### config.mk
export PLATFORM = ihp-sg13g2
export DESIGN_NAME = fu_result_queue
export DESIGN_NICKNAME = d
export VERILOG_FILES = /design/src/rtl/fu_result_queue_pkg.sv /design/src/rtl/fu_result_queue.sv
export SDC_FILE = /design/constraint.sdc
export NUM_CORES = 1
export LEC_CHECK = 0
export CAP_MARGIN = 30
export CORE_MARGIN = 20
export CORE_UTILIZATION = 56
export CTS_CLUSTER_SIZE = 4
export DETAILED_ROUTE_END_ITERATION = 8
export DONT_BUFFER_PORTS = 1
export PLACE_DENSITY = 0.82
export RECOVER_POWER = 50
export SYNTH_ARGS = -nofsm -noshare
export SYNTH_HDL_FRONTEND = slang
export SYNTH_SLANG_ARGS = --single-unit
### constraint.sdc
create_clock -name clk -period 1.1 [get_ports clk]
set_input_delay 0 -clock clk [delete_from_list [all_inputs] [get_ports clk]]
set_output_delay 0 -clock clk [all_outputs]
set_load 0.02 [all_outputs]
### src/rtl/fu_result_queue_pkg.sv
// Shared CDB constants and broadcast payload type for the FU result queue and the CDB arbiter.
package fu_result_queue_pkg;

    localparam int unsigned FRQ_DEPTH  = 4;
    localparam int unsigned FRQ_TAG_W  = 6;
    localparam int unsigned FRQ_DATA_W = 32;

    typedef struct packed {
        logic                  valid;
        logic [FRQ_TAG_W-1:0]  tag;
        logic [FRQ_DATA_W-1:0] data;
    } cdb_struct_t;

endpackage

### src/rtl/fu_result_queue.sv
// Per-FU result FIFO: buffers completed results and broadcasts them on the CDB in arrival order.
module fu_result_queue
    import fu_result_queue_pkg::*;
#(
    parameter int unsigned DEPTH  = FRQ_DEPTH,
    parameter int unsigned TAG_W  = FRQ_TAG_W,
    parameter int unsigned DATA_W = FRQ_DATA_W
) (
    input  logic              clk,
    input  logic              rst_n,
    input  logic              flush,
    input  logic              fu_valid,
    input  logic [TAG_W-1:0]  fu_tag,
    input  logic [DATA_W-1:0] fu_data,
    output logic              fu_ready,
    output logic              cdb_req,
    input  logic              cdb_grant,
    output cdb_struct_t       cdb_o,
    output logic              grant_err
);

    localparam int unsigned PTR_W = $clog2(DEPTH);
    localparam int unsigned CNT_W = PTR_W + 1;

    logic [TAG_W-1:0]  r_tag_mem  [DEPTH];
    logic [DATA_W-1:0] r_data_mem [DEPTH];
    logic [PTR_W-1:0]  r_rd_ptr;
    logic [PTR_W-1:0]  r_wr_ptr;
    logic [CNT_W-1:0]  r_count;
    logic              r_grant_err;

    logic              w_empty;
    logic              w_push;
    logic              w_pop;

    assign w_empty   = (r_count == CNT_W'(0));
    assign fu_ready  = (r_count != CNT_W'(DEPTH));
    assign w_push    = fu_valid && fu_ready && !flush;
    assign w_pop     = cdb_grant && !w_empty && !flush;
    assign grant_err = r_grant_err;

    // The grant answers last cycle's request, so a lone entry being granted is not requested again.
    assign cdb_req = (r_count >= CNT_W'(2)) || ((r_count == CNT_W'(1)) && !cdb_grant);

    // Entry storage; only read when the queue holds data, so it carries no reset.
    always_ff @(posedge clk) begin
        if (w_push) begin
            r_tag_mem[r_wr_ptr]  <= fu_tag;
            r_data_mem[r_wr_ptr] <= fu_data;
        end
    end

    // Pointer and occupancy bookkeeping; flush empties the queue and discards same-cycle traffic.
    always_ff @(posedge clk or negedge rst_n) begin
        if (!rst_n) begin
            r_rd_ptr <= '0;
            r_wr_ptr <= '0;
            r_count  <= '0;
        end else if (flush) begin
            r_rd_ptr <= '0;
            r_wr_ptr <= '0;
            r_count  <= '0;
        end else begin
            if (w_push) begin
                r_wr_ptr <= r_wr_ptr + PTR_W'(1);
            end
            if (w_pop) begin
                r_rd_ptr <= r_rd_ptr + PTR_W'(1);
            end
            case ({w_push, w_pop})
                2'b10:   r_count <= r_count + CNT_W'(1);
                2'b01:   r_count <= r_count - CNT_W'(1);
                default: r_count <= r_count;
            endcase
        end
    end

    // Sticky record of a grant arriving with nothing to broadcast.
    always_ff @(posedge clk or negedge rst_n) begin
        if (!rst_n) begin
            r_grant_err <= 1'b0;
        end else if (cdb_grant && w_empty) begin
            r_grant_err <= 1'b1;
        end
    end

    // Broadcast the head in the grant cycle; the bus is all-zero otherwise.
    always_comb begin
        cdb_o = '0;
        if (w_pop) begin
            cdb_o.valid = 1'b1;
            cdb_o.tag   = FRQ_TAG_W'(r_tag_mem[r_rd_ptr]);
            cdb_o.data  = FRQ_DATA_W'(r_data_mem[r_rd_ptr]);
        end
    end

endmodule
After elaboration in Yosys (flattened, before gate mapping)
Memory sizes are Yosys's and may differ from the RTL's.
Cells that the tools add are included.
Cells by class
  bitwise operators: 0
  divide/modulo/power cells: 0
  order comparisons: 1
  $mul: 0
  $add $sub $neg: 4
  eq/ne operators: 4
  mux-type cells: 9
  reduce and logical (&&, ||, !) cells: 14
  shifts and indexed selects: 0
Operators by type and width (number)
  39-bit 2-to-1 mux: 1
  2-bit 2-to-1 mux: 4
  1-bit logical AND: 6
  3-bit case mux with 2 select lines: 1
  2-bit by 1-bit adder with 2-bit output (second input constant): 2
  2-bit nonzero test: 2
  3-bit by 1-bit adder with 3-bit output (second input constant): 1
  3-bit by 1-bit equality test with 1-bit output (second input constant): 1
  3-bit by 2-bit >= comparator with 1-bit output (second input constant): 1
  1-bit logical NOT: 3
  3-bit logical NOT: 1
  3-bit 2-to-1 mux: 1
  3-bit inequality test (second input constant): 1
  3-bit nonzero test: 1
  3-bit by 1-bit subtractor with 3-bit output (second input constant): 1
  2-bit by 1-bit equality test with 1-bit output (second input constant): 1
  2-bit equality test (second input constant): 1
  1-bit 2-to-1 mux: 2
  1-bit logical OR: 1
Word-level totals
  memories kept: 2
  logic and storage cells: 38
  bits in registers: 8
  bits in read-only memories: 0
  RAM bits: 152
  output and inout bits: 42
  bits of input ports: 43
  bits in latches: 0
Memories
  r_data_mem: words 4, width 32, rd ports 1, clocked after memory_dff 0, wr ports 1, line fu_result_queue.sv:26  | logic [DATA_W-1:0] r_data_mem [DEPTH];
  r_tag_mem: words 4, width 6, rd ports 1, clocked after memory_dff 0, wr ports 1, line fu_result_queue.sv:25  | logic [TAG_W-1:0] r_tag_mem [DEPTH];

Depth between registers and ports, before layout
Gate-level depths: netlist of run 1.
  depth after elaboration: 7
  gate-level depth with buffers: 8
  gate-level depth less buffers: 4

Worst setup path before layout of run 1
OpenSTA, ideal clock, no wires.
  path type: reg-to-reg
  start: reg r_count[1]
  end: mem r_data_mem[0][17] (netlist bit)
  stages on the path, launching flop included: 9
  data required time: 978 ps
  clock period less this slack: 1059 ps
  data arrival time: 938 ps
  setup time: 122 ps
  path buffers: 4
  slack: 41 ps
  path through: dfrbpq_1 buf_8 nor2_2 a21oi_2 and3_1 buf_2 buf_8 buf_8 mux2_1
Between the ends
  cells in the longest elaborated chain, start to end: 5
RTL lines
  start: declaration: line fu_result_queue.sv:29  | logic [CNT_W-1:0] r_count;
  start signal: assignment: line fu_result_queue.sv:71  | 2'b10: r_count <= r_count + CNT_W'(1);
  start signal: assignment: line fu_result_queue.sv:72  | 2'b01: r_count <= r_count - CNT_W'(1);
  start signal: assignment: line fu_result_queue.sv:73  | default: r_count <= r_count;
  3-bit inequality test: line fu_result_queue.sv:37  | assign fu_ready = (r_count != CNT_W'(DEPTH));
  1-bit logical AND (2 in series): line fu_result_queue.sv:38  | assign w_push = fu_valid && fu_ready && !flush;
  1-bit 2-to-1 mux: line fu_result_queue.sv:47  | if (w_push) begin
  1-bit 2-to-1 mux (not written as such): line fu_result_queue.sv:49  | r_data_mem[r_wr_ptr] <= fu_data;
  end: declaration: line fu_result_queue.sv:26
No other way between the ends.

==> reports/metrics.yaml, run 1 <==
sta:
  timing.final.crit_period_ns: 1.29
  hold_ws_ns: -0.000951
  fin_ws_ns: -0.189
  skew_ns: 0.00766
  hold_viol: 1
  slew_violations: 0
  drv_fanout: 1
  setup_viol: 192
  max_freq_mhz: 776
  rsz0062_at_grt: "yes"
  slew_headroom_pct: 89.2
  final.setup.tns_ns: -22.35
  worst_pin_slew_ns: 0.272
  min_period_over_period_pct: 117
power:
  power.internal_mw: 15.7
  power_frac_seq_pct: 55.5
  p_per_area_nw_per_um2: 1030
  ir_drop_uv: 6880
  switchingPower_mw: 3.20
  combPwrFrac_pct: 11.4
  p_sw_share_pct: 16.9
  p_leak_nw: 535
  p_clk_share_pct: 33.1
critical_path:
  cp-start-kind: "flip-flop"
  endpoint_kind: "output port"
  reg2reg_depth: 9
  reg2reg_slack_ns: -0.17
  arrival_ns: 1.29
  critPathMaxFanout: 7
  rr_startpoint: "r_count[0]$_DFFE_PN0P_"
  required_ns: 1.10
  worstReg2RegEnd: "r_data_mem[3][4]$_DFFE_PP_"
  worstSetupPathType: "reg2out"
detailed_routing:
  wire_per_inst_um: 33.3
  dr.first_iter.drc_count: 209
  drt-metal2-wl_um: 14800
  via_per_inst: 5.98
  route.metal4.wl_um: 592
  vias: 4607
  ant_nets: 0
  drc: 0
  drt_pass1_iterations: 4
  wl_um: 25600
  route.metal3.wl_um: 10300
logic_synthesis:
  synthCells: 484
  synth.distinct_cells: 27
  synthFlopType: "dfrbpq_1"
  synth.area.top_cells: "dfrbpq_1 58%, mux2_1 20%, mux4_1 11%"
  yosys_warnings: 1
  synth_comb_area_leader: "multiplexers"
  yosys.area.top_type: "dfrbpq_1"
  synth_top_area_share_pct: 57.5
  synth.area.mux_share_pct: 30.9
  ys_ff_latch: 160
  synth_compound_area_share_pct: 0.838
  syn_area_um2: 13600
  ys_seq_area_share_pct: 57.5
  synth_top_cells_by_count: "160 x dfrbpq_1, 152 x mux2_1, 40 x and2_1"
  synth-xor-area-share_pct: 0.213
  avgSynthCellArea_um2: 28.2
  synthSimpleGateAreaFrac_pct: 4.75
  yosysMostFrequentCell: "dfrbpq_1"
floorplan:
  die_w_um: 196
  tap_cells: 0
  ioPinCount: 85
  dieArea_um2: 38400
  die_y_um: 196
  core_area_um2: 23500
  rows: 40
  initial_core_util_pct: 58.0
layout:
  insertedDiodeCount: 0
  instances_no_fill: 770
  area_growth_pct: 34.1
  drive_gt1_share_pct: 20.9
  final-seq-area_um2: 7850
  fin_nets: 815
  fin_util_pct: 77.7
  multi_input_area_um2: 5070
  fillers: 745
clock_tree:
  clk_latency_ns: 0.37
  cts_made_buffers: 49
  clk_pin_slew_ns: 0.03
  clock-root-buffer: "buf_8"
  cts_buffer_depth: 3
  cts.sinks: 160
  cts_tree: "done"
  htreeDepth: 5
hold_path:
  hp-start: "cdb_grant"
  hold_end: "r_count[1]$_DFFE_PN0P_"
  whs_path_depth: 4
  holdCritPathClass: "in2reg"
placed_design:
  port_buffers: 0
  gp_congestion: 0.507
  place_ws_ns: -0.0737
  place_hpwl_um: 16800
  dp.cells: 649
global_routing:
  grt_max_degree: 17
  grt_pass1_wl_um: 36900
  grtUsageTotal_pct: 8.48
  grt-ovfl-total: 0
  grt_pass1_vias: 4942
  antenna_found_initial: 0
run_status:
  status: "complete, but fails checks"
  violations: "negative hold slack, max-fanout violations, negative setup slack"
run:
  maxCapViolCount: 0
==> per-layer routing <==
metal   GRT usage (%)  vias to the layer above  part of all wire (%)
Metal5              0                        -                     0
Metal4          0.103                        0                   2.3
Metal2           22.5                     2162                    58
Metal1              -                     2344                     -
Metal3           12.5                      101                    40
==> state kept, by name, summed over array words and instances (netlist names) <==
signal	flops
grant_err	1
r_count	3
r_tag_mem	24
r_wr_ptr	2
r_data_mem	128
r_rd_ptr	2
==> kinds of logic after synthesis <==
group                     count (synthesis)
DFF                                     160
muxes                                   190
AOI/OAI and AO/OA                        11
and+or+nand+nor                          71
xor gates and xnor gates                  2
buffers and inverters                    49
other                                     1
==> worst max-delay path by stage <==
stage                                      start  slack, ns  depth (start not counted)                           to
after floorplan           r_count[1]$_DFFE_PN0P_       0.04                          8  r_data_mem[0][17]$_DFFE_PP_
final                     r_count[0]$_DFFE_PN0P_      -0.19                          7                     cdb_o[3]
after CTS                 r_count[0]$_DFFE_PN0P_      -0.20                          7                     cdb_o[3]
after global routing      r_count[0]$_DFFE_PN0P_      -0.25                          7                    cdb_o[24]
after global placement    r_count[1]$_DFFE_PN0P_       0.02                          6  r_data_mem[3][22]$_DFFE_PP_
after detailed placement  r_count[1]$_DFFE_PN0P_      -0.07                          6  r_data_mem[3][22]$_DFFE_PP_
==> cell usage in the layout (no fill, tap or decap), drive strengths merged, types with 3 or more instances in the layout <==
master,count
dfrbpq,160
mux2,152
tiehi,152
buf,132
dlygate4sd3,45
and2,40
mux4,38
nor2,9
inv,7
nand2,6
o21ai,4
a21oi,4
nor3,3
nor4,3
and3,3
==> repair_timing <==
action | in CTS | in global routing
endpoints found under the hold margin | 168 | 3
pin swaps | 8 | 6
hold buffers | 44 | 1
setup buffers | 11 | 16
gates resized for setup | 62 | 65
endpoints found under the setup margin | 83 | 183
==> power groups by stage <==
| stage | sequential (mW) | clock (mW) | combinational (mW) |
|---|---|---|---|
| 2_1_floorplan | 10.3 | 0 | 1.57 |
| 5_1_grt | 10.6 | 6.56 | 2.29 |
| 3_5_place_dp | 10.5 | 0 | 1.78 |
| 3_3_place_gp | 10.4 | 0 | 1.72 |
| 6_report | 10.5 | 6.25 | 2.15 |
| 4_1_cts | 10.5 | 6.27 | 1.99 |
==> area by class of cell <==
type / instances / share of cell area (%)
clock buffers: 49 / 8.23
inverters: 7 / 0.238
multi-input cells: 274 / 27.8
flip-flops and latches: 160 / 42.9
tie cells: 152 / 6.03
repair buffers: 128 / 14.8
==> metrics by stage <==
step,total power [mW],cell area (um2)
6_report,18.9,18300
5_1_grt,19.4,18300
4_1_cts,18.7,17300
3_5_place_dp,12.3,14700
3_3_place_gp,12.2,14700
2_1_floorplan,11.8,14700
==> worst max-delay path, stage by stage (launching register included) <==
cell	delay [ns]
dfrbpq_2	0.20
buf_8	0.08
inv_4	0.02
a21o_1	0.14
nor2_2	0.13
buf_8	0.13
buf_16	0.08
and2_2	0.14
Note: power is estimated with default switching activity, not from simulation.
==> run 2, diff against run 1 <==
--- a/config.mk
+++ b/config.mk
@@ -6,7 +6,6 @@
 export NUM_CORES = 1
 export LEC_CHECK = 0
 export CAP_MARGIN = 30
-export CORE_MARGIN = 20
 export CORE_UTILIZATION = 56
 export CTS_CLUSTER_SIZE = 4
 export DETAILED_ROUTE_END_ITERATION = 8
==> reports/metrics.yaml, run 2 (same netlist as run 1, synthesis figures left out) <==
critical_path:
  cpPeakStageDelay_ns: 0.18  # -0.02 ns
  crit_family: "buffers and inverters"
  crit_slowest_cell: "dfrbpq_1"
  arrival_ns: 1.28  # about the same
  cp-start-kind: "flip-flop"
  cp_num_buf_inv: 4  # unchanged
  path_cells: "buf_2 > inv_2 > a21o_1 > nor2_2 > buf_8 > buf_2 > and2_2"
  crit_top_cell: "buf_2"
  critPathMaxFanout: 8  # +1
  required_ns: 1.10  # about the same
  worstSetupPathType: "reg2out"
  endpoint_kind: "output port"
layout:
  largest_reg_flops: 128  # unchanged
  insertedDiodeCount: 0  # unchanged
  instances_no_fill: 775  # +0.65%
  area_growth_pct: 34.8
  fillers: 734  # -1.5%
  final_common_cell: "dfrbpq_1"
  final_cell_mix: "158 x dfrbpq_1, 152 x mux2_1, 152 x tiehi"
  drive_gt1_share_pct: 21.8  # +0.90 points
  multi_input_area_um2: 5080  # +0.21%
  reg_top3: "r_data_mem x128, r_tag_mem x24, r_count x3"
  regMostFlops: "r_data_mem"
  final-seq-area_um2: 7840  # about the same
  fin_nets: 820  # +0.61%
sta:
  timing.final.crit_period_ns: 1.28  # -0.00823 ns
  slew_headroom_pct: 89.3  # +0.16 points
  min_period_over_period_pct: 116  # -0.75 points
  slew_violations: 0  # unchanged
  fin_ws_ns: -0.181  # +0.00823 ns
  setup_viol: 159  # -17%
  max_freq_mhz: 781  # +0.64%
  drv_fanout: 1  # unchanged
  worst_pin_slew_ns: 0.268  # -0.00395 ns
  rsz0062_at_grt: "yes"
  hold_viol: 0  # -1
  skew_ns: 0.00762  # -0.0000380 ns
  final.setup.tns_ns: -14.61  # +7.74 ns
clock_tree:
  clk_latency_ns: 0.38  # about the same
  cts_buffer_depth: 3  # unchanged
  cts_tree: "done"
  cts_made_buffers: 49  # unchanged
  htreeDepth: 5  # unchanged
  clock-root-buffer: "buf_8"
  cts.sinks: 160  # unchanged
  clk_pin_slew_ns: 0.03  # about the same
placed_design:
  dp.cells: 656  # +1.1%
  place_hpwl_um: 16600  # -1.2%
  port_buffers: 0  # unchanged
  gp_congestion: 0.505  # -0.45%
detailed_routing:
  wire_per_inst_um: 34.1  # +2.6%
  via_per_inst: 6.17  # +3.1%
  drt_pass1_iterations: 4  # unchanged
  dr.first_iter.drc_count: 258  # +23%
  wl_um: 26400  # +3.2%
  ant_nets: 0  # unchanged
  drc: 0  # unchanged
  vias: 4779  # +3.7%
floorplan:
  die_y_um: 191  # -2.6%
  die_w_um: 191  # -2.6%
  rows: 40  # unchanged
  initial_core_util_pct: 58.0  # unchanged
  dieArea_um2: 36500  # -5.0%
  core_area_um2: 23500  # unchanged
  ioPinCount: 85  # unchanged
  tap_cells: 0  # unchanged
power:
  p_per_area_nw_per_um2: 1030  # +0.18%
  p_leak_nw: 533  # -0.35%
  ir_drop_uv: 10200  # +48%
global_routing:
  antenna_found_initial: 0  # unchanged
  grt_pass1_vias: 5134  # +3.9%
  grtUsageTotal_pct: 9.40  # +0.93 points
  grt_pass1_wl_um: 38500  # +4.1%
  grt-ovfl-total: 0  # unchanged
  grt_max_degree: 17  # unchanged
run:
  maxCapViolCount: 0  # unchanged
run_status:
  violations: "max-fanout violations, negative setup slack"
  status: "complete, but fails checks"
hold_path:
  holdCritPathClass: "in2reg"
run 2: metal layers:
| layer | GRT usage (%) | up-vias | wire (um) | part of all wire (%) |
|---|---|---|---|---|
| Metal1 | - | 2374 | - | - |
| Metal2 | 24.7 | 2301 | 14900 | 56 |
| Metal3 | 13.9 | 104 | 10900 | 41 |
| Metal4 | 0.171 | 0 | 615 | 2.3 |
| Metal5 | 0 | - | 0 | 0 |
run 2: layout make-up:
type                       count  share of cell area [%]
clock buffer                  49                    8.19
inverter                       7                   0.217
multi-input combinational    274                    27.7
tie                          152                    6.00
timing repair buffer         133                    15.2
sequential                   160                    42.7
run 2: report_power, final:
group	internal, mW	switching [mW]
clock network	4.31	2.01
logic	1.47	0.720
registers	9.90	0.585
total	15.7	3.31
run 2: repair_timing:
action                                  CTS  global route
pin swaps                                14             6
endpoints found under the hold margin   168             4
hold buffers                             43             1
endpoints found under the setup margin  114           189
gates resized for setup                  92            47
setup buffers                            20             9
run 2: stage by stage:
stage	utilization, %	hold slack (ns)	area (um2)	worst slack, ns	power [mW]
after floorplan	-	0.0970	14700	0.0407	11.8
after global placement	63.1	0.0633	14800	0.0250	12.2
after detailed placement	63.1	0.0639	14800	-0.0546	12.3
after CTS	75.2	-0.208	17700	-0.187	18.8
after global routing	78.1	0.0470	18400	-0.249	19.5
final	78.1	0.0222	18400	-0.181	19.0
run 2: worst min-delay path, stage by stage:
cell and delay, ns:
inv_1 0.03, a21o_1 0.11, buf_1 0.11, xnor2_1 0.08
nor2_1 0.03
run 2: worst paths after layout:
| path | cells past startpoint | to | slack, ns | from |
|---|---|---|---|---|
| setup / recovery | 7 | cdb_o[35] | -0.18 | r_count[0]$_DFFE_PN0P_ |
| hold / removal | 5 | r_rd_ptr[0]$_DFFE_PN0P_ | 0.02 | cdb_grant |
| setup reg to reg | 8 | r_data_mem[0][14]$_DFFE_PP_ | -0.13 | r_count[1]$_DFFE_PN0P_ |
| hold reg to reg | 1 | r_data_mem[2][7]$_DFFE_PP_ | 0.32 | r_data_mem[2][7]$_DFFE_PP_ |
| max in group asynchronous | 1 | r_rd_ptr[0]$_DFFE_PN0P_ | 0.74 | rst_n |
| min in group asynchronous | 1 | r_count[0]$_DFFE_PN0P_ | 0.33 | rst_n |
==> run 3, diff against run 2 <==
--- a/config.mk
+++ b/config.mk
@@ -6,6 +6,7 @@
 export NUM_CORES = 1
 export LEC_CHECK = 0
 export CAP_MARGIN = 30
+export CORE_MARGIN = 20
 export CORE_UTILIZATION = 56
 export CTS_CLUSTER_SIZE = 4
 export DETAILED_ROUTE_END_ITERATION = 8
==> constraint.sdc (replaced) <==
create_clock -name clk -period 1.07 [get_ports clk]
set_input_delay 0 -clock clk [delete_from_list [all_inputs] [get_ports clk]]
set_output_delay 0 -clock clk [all_outputs]
set_load 0.02 [all_outputs]
==> reports/metrics.yaml, run 3 (same netlist as run 1, synthesis figures left out) <==
clock_tree:
  cts.sinks: 160  # unchanged
  clock-root-buffer: "buf_8"
  cts_buffer_depth: 3  # unchanged
  clk_pin_slew_ns: 0.03  # about the same
  htreeDepth: 5  # unchanged
  cts_tree: "done"
  clk_latency_ns: 0.37  # about the same
  cts_made_buffers: 49  # unchanged
floorplan:
  die_w_um: 196  # +2.6%
  ioPinCount: 85  # unchanged
  tap_cells: 0  # unchanged
  rows: 40  # unchanged
  die_y_um: 196  # +2.6%
  dieArea_um2: 38400  # +5.3%
  initial_core_util_pct: 58.0  # unchanged
  core_area_um2: 23500  # unchanged
sta:
  fin_ws_ns: -0.185  # -0.00434 ns
  min_period_over_period_pct: 117
  hold_viol: 0  # unchanged
  rsz0062_at_grt: "yes"
  drv_fanout: 1  # unchanged
  skew_ns: 0.00618  # -0.00144 ns
  timing.final.crit_period_ns: 1.26
  slew_violations: 0  # unchanged
  max_freq_mhz: 797
  hold_ws_ns: 0.0172  # -0.00500 ns
  setup_viol: 180  # +13%
  worst_pin_slew_ns: 0.272  # +0.00445 ns
  slew_headroom_pct: 89.1  # -0.18 points
  final.setup.tns_ns: -17.46  # -2.85 ns
power:
  p_per_area_nw_per_um2: 1090  # +5.0%
  p_total_mw: 19.3  # +1.7%
  power_frac_seq_pct: 55.6  # +0.4 points
  combPwrFrac_pct: 11.2  # -0.3 points
  p_leak_nw: 549  # +2.9%
  switchingPower_mw: 3.25  # -1.8%
  power.internal_mw: 16.1  # +2.5%
  p_sw_share_pct: 16.8  # -0.61 points
  p_clk_share_pct: 33.2  # about the same
  ir_drop_uv: 14400  # +42%
detailed_routing:
  wl_um: 24800  # -6.1%
  drt_pass1_iterations: 4  # unchanged
  vias: 4634  # -3.0%
  wire_per_inst_um: 32.4  # -4.9%
  via_per_inst: 6.05  # -1.9%
  ant_nets: 0  # unchanged
  dr.first_iter.drc_count: 235  # -8.9%
  drc: 0  # unchanged
placed_design:
  dp.cells: 654  # -0.30%
  place_hpwl_um: 16700  # +0.66%
  place_area_um2: 14800  # about the same
  port_buffers: 0  # unchanged
  gp_congestion: 0.503  # -0.40%
critical_path:
  arrival_ns: 1.26  # -0.02 ns
  crit_top_cell: "buf_8"
  crit_slowest_cell: "dfrbpq_2"
  worstSetupPathType: "reg2out"
  path_cells: "buf_8 > nor2_2 > a21o_1 > nor2_2 > buf_8 > buf_8 > and2_2"
  required_ns: 1.07  # -0.03 ns
  endpoint_kind: "output port"
  critPathMaxFanout: 8  # unchanged
  cp-start-kind: "flip-flop"
  cpPeakStageDelay_ns: 0.19  # about the same
layout:
  fin_area_um2: 17800  # -3.2%
  final_common_cell: "dfrbpq_1"
  area_growth_pct: 30.5
  drive_gt1_share_pct: 20.5  # -1.3 points
  reg_top3: "r_data_mem x128, r_tag_mem x24, r_count x3"
  regMostFlops: "r_data_mem"
  largest_reg_flops: 128  # unchanged
  insertedDiodeCount: 0  # unchanged
  fin_nets: 811  # -1.1%
  instances_no_fill: 766  # -1.2%
  final_cell_mix: "158 x dfrbpq_1, 152 x mux2_1, 152 x tiehi"
global_routing:
  grt_max_degree: 17  # unchanged
  grtUsageTotal_pct: 8.63  # -0.77 points
  grt_pass1_wl_um: 38000  # -1.3%
  grt-ovfl-total: 0  # unchanged
  grt_pass1_vias: 5102  # -0.62%
  antenna_found_initial: 0  # unchanged
run:
  maxCapViolCount: 0  # unchanged
run_status:
  status: "complete, but fails checks"
  violations: "max-fanout violations, negative setup slack"
hold_path:
  holdCritPathClass: "in2reg"
run 3: layer usage:
layer	vias to the layer above	wire length, um	track usage (%)	share of wire [%]
Metal4	0	501	0.172	2.0
Metal2	2214	14000	23.0	57
Metal5	-	0	0	0
Metal1	2337	-	-	-
Metal3	83	10300	12.6	41
run 3: final timing paths:
check,start,endpoint,slack (ns),depth (start not counted)
worst max-delay path,r_count[1]$_DFFE_PN0P_,cdb_o[0],-0.19,7
worst min-delay path,cdb_grant,r_rd_ptr[0]$_DFFE_PN0P_,0.02,5
worst max register to register,r_count[1]$_DFFE_PN0P_,r_data_mem[1][6]$_DFFE_PP_,-0.14,8
worst min register to register,r_data_mem[1][25]$_DFFE_PP_,r_data_mem[1][25]$_DFFE_PP_,0.32,1
max in group asynchronous,rst_n,r_wr_ptr[0]$_DFFE_PN0P_,0.74,1
min in group asynchronous,rst_n,r_count[1]$_DFFE_PN0P_,0.30,1
run 3: what timing repair did:
item	in CTS	in global routing
resized for setup	84	10
setup buffers	14	7
endpoints found under the hold margin	168	0
setup endpoints to repair	129	184
pin swaps	8	6
hold buffers	43	0
run 3: cell type report:
type | count | area (um2)
clock buffer | 49 | 1500
fill | 802 | 5720
inverter | 7 | 38.1
multi-input combinational | 274 | 5080
sequential | 160 | 7840
tie | 152 | 1100
timing repair buffer | 124 | 2220
run 3: power by group through the flow:
| stage | logic [mW] | clock network (mW) | registers, mW |
|---|---|---|---|
| after floorplan | 1.61 | 0 | 10.6 |
| after global placement | 1.78 | 0 | 10.7 |
| after detailed placement | 1.83 | 0 | 10.8 |
| after CTS | 2.11 | 6.45 | 10.7 |
| after global routing | 2.31 | 6.72 | 10.9 |
| final | 2.16 | 6.42 | 10.7 |
run 3: worst max-delay path, delay by kind of cell (launching register included):
family / cells / cell delay (ns)
and+or+nand+nor: 3 / 0.27
AOI/OAI and AO/OA: 1 / 0.14
DFF: 1 / 0.19
buffers and inverters: 3 / 0.27
run 3: stage by stage:
step / util [%] / worst slack, ns
6_report: 75.7 / -0.185
5_1_grt: 75.7 / -0.266
4_1_cts: 75.2 / -0.220
3_5_place_dp: 63.1 / -0.0461
3_3_place_gp: 63.1 / -0.00100
2_1_floorplan: - / 0.0107
